==> src/rtl/led_timer_bank.sv <==
// Multi-channel LED timer: each channel has a runtime-programmable period, compare and mode.
// Period/compare writes are shadowed while running and retune glitch-free at terminal count.
module led_timer_chan #(
   parameter int WIDTH      = 26,
   parameter int DEF_PERIOD = 25_000_000
) (
   input  logic             clk,
   input  logic             rst_n,
   input  logic             wr_sel,
   input  logic [1:0]       wr_addr,
   input  logic [WIDTH-1:0] wr_data,
   output logic             led,
   output logic             tick
);
   typedef enum logic [1:0] {M_TOG = 2'b00, M_PWM = 2'b01, M_ONE = 2'b10, M_TOG2 = 2'b11} mode_e;

   localparam logic [WIDTH-1:0] DEF_P = WIDTH'(DEF_PERIOD);
   localparam logic [WIDTH-1:0] DEF_C = WIDTH'(DEF_PERIOD / 2);

   logic [WIDTH-1:0] p, c, ps, cs, cnt, last;
   logic             en, tc, wr_p, wr_c, wr_ctl;
   mode_e            mode;

   // Period 0 behaves as period 1: terminal count on every enabled cycle.
   always_comb begin
      last   = (p == '0) ? '0 : p - 1'b1;
      tc     = en && (cnt >= last);
      wr_p   = wr_sel && (wr_addr == 2'd0);
      wr_c   = wr_sel && (wr_addr == 2'd1);
      wr_ctl = wr_sel && (wr_addr == 2'd2);
   end

   always_ff @(posedge clk or negedge rst_n) begin
      if (!rst_n) begin
         p    <= DEF_P;
         ps   <= DEF_P;
         c    <= DEF_C;
         cs   <= DEF_C;
         cnt  <= '0;
         en   <= 1'b0;
         mode <= M_TOG;
         led  <= 1'b0;
         tick <= 1'b0;
      end else begin
         // A write landing on the terminal edge goes straight to the active register.
         if (wr_p) begin
            ps <= wr_data;
            if (!en || tc) p <= wr_data;
         end else if (tc) begin
            p <= ps;
         end
         if (wr_c) begin
            cs <= wr_data;
            if (!en || tc) c <= wr_data;
         end else if (tc) begin
            c <= cs;
         end

         if (wr_ctl) begin
            en   <= wr_data[0];
            mode <= mode_e'(wr_data[2:1]);
            cnt  <= '0;
            tick <= 1'b0;
            led  <= wr_data[0] && (wr_data[2:1] == M_ONE);
         end else if (tc) begin
            cnt  <= '0;
            tick <= 1'b1;
            case (mode)
               M_ONE: begin
                  led <= 1'b0;
                  en  <= 1'b0;
               end
               M_PWM:   led <= (cnt < c);
               default: led <= ~led;
            endcase
         end else begin
            tick <= 1'b0;
            if (en) begin
               cnt <= cnt + 1'b1;
               if (mode == M_PWM) led <= (cnt < c);
            end
         end
      end
   end
endmodule

module led_timer_bank #(
   parameter int CHANNELS   = 8,
   parameter int WIDTH      = 26,
   parameter int DEF_PERIOD = 25_000_000,
   localparam int CW        = (CHANNELS > 1) ? $clog2(CHANNELS) : 1
) (
   input  logic                clk,
   input  logic                rst_n,
   input  logic                wr_en,
   input  logic [CW-1:0]       wr_ch,
   input  logic [1:0]          wr_addr,
   input  logic [WIDTH-1:0]    wr_data,
   output logic [CHANNELS-1:0] led,
   output logic [CHANNELS-1:0] tick
);
   logic [CHANNELS-1:0] wr_sel;

   // Out-of-range channel numbers match no decoder and are dropped.
   for (genvar i = 0; i < CHANNELS; i++) begin : g_ch
      assign wr_sel[i] = wr_en && (wr_ch == CW'(i));

      led_timer_chan #(.WIDTH(WIDTH), .DEF_PERIOD(DEF_PERIOD)) u_chan (
         .clk    (clk),
         .rst_n  (rst_n),
         .wr_sel (wr_sel[i]),
         .wr_addr(wr_addr),
         .wr_data(wr_data),
         .led    (led[i]),
         .tick   (tick[i])
      );
   end
endmodule

==> config.mk <==
export PLATFORM = ihp-sg13g2
export DESIGN_NAME = led_timer_bank
export DESIGN_NICKNAME = d
export VERILOG_FILES = /design/src/rtl/led_timer_bank.sv
export SDC_FILE = /design/constraint.sdc
export NUM_CORES = 2
export LEC_CHECK = 0
export BUFFER_PORTS_ARGS = -buffer_cell sg13g2_buf_2
export CAP_MARGIN = 10
export CORE_UTILIZATION = 42
export CTS_CLUSTER_DIAMETER = 150
export DETAILED_ROUTE_END_ITERATION = 7
export PLACE_DENSITY = 0.62
export SYNTH_ARGS = -nofsm -noshare
export SYNTH_HDL_FRONTEND = slang
export SYNTH_SLANG_ARGS = --single-unit
==> constraint.sdc <==
create_clock -name clk -period 2.64 [get_ports clk]
set_input_delay 0 -clock clk [delete_from_list [all_inputs] [get_ports clk]]
set_output_delay 0 -clock clk [all_outputs]
set_load 0.05 [all_outputs]
; ---- Word level (Yosys, flattened, before mapping)
; Index checks and enable logic that the tools add are counted.
[classes]
n_addsub = 16
order_cmp = 16
eq_ne = 42
muxes = 152
bitwise_logic = 8
reduce_logical = 147
[op_table]
columns = op, n
row1 = $mux 26, 72
row2 = $add 26x1->26 const B, 8
row3 = $ge 26x26->1, 8
row4 = $logic_not 26->1, 8
row5 = $lt 26x26->1, 8
row6 = $sub 26x1->26 const B, 8
row7 = $mux 1, 72
row8 = $reduce_and 2->1, 32
row9 = $reduce_bool 2->1, 32
row10 = $reduce_bool 3->1, 16
row11 = $logic_and 1x1->1, 41
row12 = $ne 2x2->1 const B, 16
row13 = $eq 2x2->1 const B, 10
row14 = $eq 2x1->1 const B, 9
row15 = $pmux 1 s2, 8
row16 = $eq 3x3->1 const B, 4
row17 = $logic_not 1->1, 8
row18 = $logic_or 1x1->1, 8
row19 = $not 1->1, 8
row20 = $eq 3x2->1 const B, 2
row21 = $eq 3x1->1 const B, 1
row22 = $logic_not 3->1, 1
row23 = $logic_not 2->1, 1
[word_totals]
register_bits = 1080
input_bits = 34
out_inout_bits = 16
word_cells = 453

; ---- Depth between registers and ports, before layout
[logic_depth]
word_depth = 7
depth_mapped = 23
ltp_nobuf = 13

; ---- Cells and area by module
; A second synthesis with hierarchy kept.
[unflattened]
hier_cells = 6550
hier_area_um2 = 111756.6
[by_module_without_submodules]
columns = module, n_inst, cells_each, area_each_um2, seq_area_each_um2
row1 = led_timer_chan at g_ch[0].u_chan ..., 7, 816, 13953.9, 6613.5
row2 = led_timer_chan at g_ch[7].u_chan, 1, 825, 13959.5, 6613.5
row3 = led_timer_bank, 1, 13, 119.8, 0.0

; ---- Worst setup path before layout
; Ideal clock, no wire load.
[synth_path]
path_kind = register to register
from = reg g_ch[4].u_chan.p[0]
to = reg g_ch[4].u_chan.c[10]
setup_time_ps = 119
arrival_time_ps = 2563
required_ps = 2521
path_slack_ps = -42
path_stages_with_launch = 24
path_buffers = 10
period_less_slack_ps = 2682
cell_sequence = dfrbpq_1 buf_4 nor4_2 buf_4 and4_1 buf_8 and2_2 buf_8 and4_1 buf_2 nand3_1 buf_2 mux2_1 a221oi_1 and3_1 a221oi_1 a21o_1 buf_4 nand3_1 buf_2 o21ai_1 buf_8 buf_16 mux2_1
[synth_via]
elab_chain_cells = 7
word_cells_on_any_way = 9
classes_between = add/sub: 1 / order compare: 1 / eq/ne: 1 / mux: 1 / reduce/logical: 5
[synth_rtl]
columns = item, line_no
row1 = start: declaration, 20  ; logic [WIDTH-1:0] p, c, ps, cs, cnt, last;
row2 = start signal: assignment, 48  ; if (!en || tc) p <= wr_data;
row3 = start signal: assignment, 50  ; p <= ps;
row4 = $sub 26x1->26 / $logic_not 26->1 (equally long branches), 26  ; last = (p == '0) ? '0 : p - 1'b1;
row5 = $mux 26 (*), 26
row6 = $ge 26x26->1 (*), 27  ; tc = en && (cnt >= last);
row7 = $logic_and 1x1->1 (*), 27
row8 = $logic_or 1x1->1, 54  ; if (!en || tc) c <= wr_data;
row9 = $ne 2x2->1 (no line), n/a
row10 = $reduce_and 2->1 (no line) (*), n/a
row11 = end signal: assignment, 54
row12 = end signal: assignment, 56  ; c <= cs;
row13 = end: declaration, 20
; Every way passes the cells marked *; elsewhere a longest branch is shown, timed or not.
; A chain may end at the register's enable or synchronous reset.

; ---- Worst setup path in the final report
[layout_path]
from = reg g_ch[1].u_chan.p[1]
to = reg g_ch[1].u_chan.p[11]
[layout_via]
elab_chain_cells = 7
word_cells_on_any_way = 9
classes_between = add/sub: 1 / order compare: 1 / eq/ne: 1 / mux: 1 / reduce/logical: 5
[layout_rtl]
columns = item, line_no
row1 = start: declaration, 20
row2 = start signal: assignment, 48
row3 = start signal: assignment, 50
row4 = $sub 26x1->26 / $logic_not 26->1 (equally long branches), 26
row5 = $mux 26 (*), 26
row6 = $ge 26x26->1 (*), 27
row7 = $logic_and 1x1->1 (*), 27
row8 = $logic_or 1x1->1, 48
row9 = $ne 2x2->1 (no line), n/a
row10 = $reduce_and 2->1 (no line) (*), n/a
; Marks and branches as above.

==> flow_summary_export.csv <==
group,metric,value,unit
setup_path,cp_max_fo,7,
placement,dp_hpwl,165000,µm
clock_tree,cts_max_level,5,
routing,metal2_length,113000,µm
synthesis,syn_area,0.108,mm²
flow_run,cap_violations,0,
timing,fmax,364,MHz
routing,first_pass_iters,7,
power,leakagePower,9330,nW
die,io_pins,50,
synthesis,ys_ff_latch,1080,
clock_tree,clkSinkCount,1080,
synthesis,yosys_warnings,1,
synthesis,seq_area_frac_synth,48.8,%
clock_tree,clk_latency,0.43,ns
routing,drtAntennaViolNets,0,
placement,dp.cells,6552,
power,power.total,53.7,mW
timing,fin_crit,2.75,ns
clock_tree,clockRootBuffer,"buf_16",
finish,area_growth,12.1,%
min_path,hold_path_class,"in2async",
global_route,antenna_found_initial,2,
synthesis,synth_cell_types,36,
finish,final_cell_mix,"dfrbpq_1 (1068), buf_1 (787), mux2_1 (672), o21ai_1 (576), nand2_1 (492)",
power,power_density,442,mW/mm²
die,nWellTaps,0,
global_route,track_usage,9.31,%
routing,num_vias,46200,
finish,stdcell_count,6884,
timing,timing.final.ws_setup,-0.109,ns
clock_tree,clk_pin_slew,0.02,ns
routing,wl_metal3,99800,µm
finish,fin_area,0.121,mm²
die,std_cell_rows,134,
finish,n_antenna_cell,0,
placement,port_buffers,49,
power,ir_drop,7.00,mV
timing,fin_setup_tns,-6.06,ns
clock_tree,cts_tree,"built",
synthesis,syn_inst,6432,
global_route,grt_overflow,0,
timing,slew_violations,0,
setup_path,critPathLaunchType,"register",
setup_path,crit_chain,"nor4_2 -> and3_2 -> buf_8 -> buf_1 -> nand2_1 -> a221oi_1 -> a21oi_1 -> o21ai_1 -> buf_2 -> nor4_2 -> nor4_2 -> buf_2 -> nor4_2 -> nor4_2 -> nand2_2 -> o21ai_1 -> buf_8 -> buf_16 -> mux2_1",
setup_path,worst_r2r_path_depth,19,
run_status,violations,"max-fanout violations, negative setup slack",
routing,dr.max_layer_used,"Metal5",
timing,worst_slew_pin_slew,0.614,ns
placement,pre_cts_ws,-0.143,ns
routing,drc,0,
clock_tree,numCtsBuffers,184,
global_route,grt_max_degree,17,
routing,wl_metal4,6420,µm
die,fp.dieH,543,µm
die,start_util,42.2,%
finish,final_nets,6913,
run_status,status,"finished, violations left",
synthesis,syn-num-nets,6466,
timing,drv_fanout,1,
die,core,0.257,mm²
timing,slew_headroom,75.5,%
setup_path,crit_top_cell,"nor4_2",
setup_path,critPathKind,"reg2reg",
synthesis,avgSynthCellArea,16.8,µm²
global_route,grt_pass1_vias,46400,
timing,hold_viol_final,0,
setup_path,crit_path_end_kind,"register",
timing,setup_viol,122,
die,die_area,0.295,mm²
placement,place_area,0.109,mm²
routing,wl_per_cell,31.8,µm
finish,post_route_cells_drive_above_1_share,9.99,%
setup_path,cpPeakStageDelay,0.24,ns
global_route,grt_pass1_wl,330000,µm
setup_path,crit_path_top_delay_cell,"nor4_2",
placement,gp_congestion,0.463,
finish,final_common_cell,"dfrbpq_1",
synthesis,synth_flop_cell,"dfrbpq_1",
setup_path,crit_arrival,3.05,ns
timing,fin_crit_sh,104,%
timing,grt_setup_unrepaired,"true",
clock_tree,cts_buffer_depth,4,
die,die_width,543,µm
setup_path,crit_required,2.94,ns
routing,drtIter0Drc,2370,
timing,fin_skew,0.0201,ns
routing,routed_wl,219000,µm
routing,avgViaCountPerCell,6.71,
[worst paths after layout]
check	from	end	slack, ns
setup / recovery	g_ch[1].u_chan.p[1]$_DFFE_PN0P_	g_ch[1].u_chan.p[11]$_DFFE_PN1P_	-0.11
hold / removal	rst_n	g_ch[6].u_chan.ps[14]$_DFFE_PN1P_	0.14
setup reg to reg	g_ch[1].u_chan.p[1]$_DFFE_PN0P_	g_ch[1].u_chan.p[11]$_DFFE_PN1P_	-0.11
hold reg to reg	g_ch[2].u_chan.cs[19]$_DFFE_PN1P_	g_ch[2].u_chan.cs[19]$_DFFE_PN1P_	0.29
max in group asynchronous	rst_n	g_ch[0].u_chan.ps[22]$_DFFE_PN1P_	1.60
min in group clk	wr_ch[1]	g_ch[4].u_chan.mode[1]$_DFFE_PN0P_	0.15
[metrics by stage]
stage          utilization [%]  hold slack, ns
2_1_floorplan                -          0.0970
3_3_place_gp              42.6           0.228
3_5_place_dp              42.6           0.217
4_1_cts                   46.3          0.0321
5_1_grt                   47.3          0.0588
6_report                  47.3           0.144
[worst max-delay path, delay by kind of cell (launching register included)]
family	cells	cell delay [ns]
DFF	1	0.18
and+or+nand+nor	8	1.05
AOI/OAI and AO/OA	4	0.55
buffers and inverters	6	0.67
muxes	1	0.15
[sequential cells by signal (all words and copies together) (netlist names)]
signal            flops
g_ch.u_chan.cnt     208
g_ch.u_chan.ps      208
g_ch.u_chan.en        8
g_ch.u_chan.mode     16
g_ch.u_chan.cs      208
g_ch.u_chan.c       208
g_ch.u_chan.led       8
g_ch.u_chan.p       208
g_ch.u_chan.tick      8
[kinds of logic (layout without fill, tap and decap cells)]
family,count (synthesis),in the layout,share of synthesized area (%)
flops,1080,1080,48.8
mux,674,674,11.3
compound gates,1176,1176,10.9
simple gates,2104,2104,17.1
xor+xnor,253,253,3.39
buf+inv,1145,1597,8.56
[synth_stat cells, types with 72 or more instances]
master | number | area, µm²
nand2b_1 | 149 | 1350
xnor2_1 | 182 | 2640
buf_1 | 622 | 4510
nor2b_1 | 123 | 1120
a221oi_1 | 121 | 1760
nand4_1 | 93 | 1010
a22oi_1 | 116 | 1260
buf_2 | 112 | 1020
o21ai_1 | 576 | 5230
and2_1 | 86 | 780
nand3_1 | 153 | 1390
mux2_1 | 674 | 12200
nor4_1 | 72 | 784
buf_4 | 76 | 1100
a21oi_1 | 299 | 2710
inv_1 | 297 | 1620
dfrbpq_1 | 1080 | 52900
nor3_1 | 144 | 1310
nor2_1 | 534 | 3880
nand2_1 | 494 | 3590
[repair_timing]
item	in CTS	in global routing
setup buffers	32	89
hold endpoints to repair	124	0
endpoints found under the setup margin	328	643
hold buffers	29	0
resized for setup	28	278
pin swaps	39	168
[power by group]
part	switching [mW]	internal, mW
Clock	5.17	10.5
Combinational	4.61	4.47
Sequential	1.93	27.0
Total	11.7	42.0
[metal layers]
metal | global-route usage (%) | up-vias
Metal1 | - | 23500
Metal2 | 22.2 | 21700
Metal3 | 15.5 | 1015
Metal4 | 0.171 | 6
Metal5 | 0 | -
[final cells by class]
type	count	area, µm²
Multi-Input combinational cell	4207	47000
Sequential cell	1080	52900
Inverter	297	1620
Clock buffer	191	8660
Fill cell	14400	136000
Timing Repair Buffer	1109	11300
No activity file was read; power rests on OpenSTA's default activity.
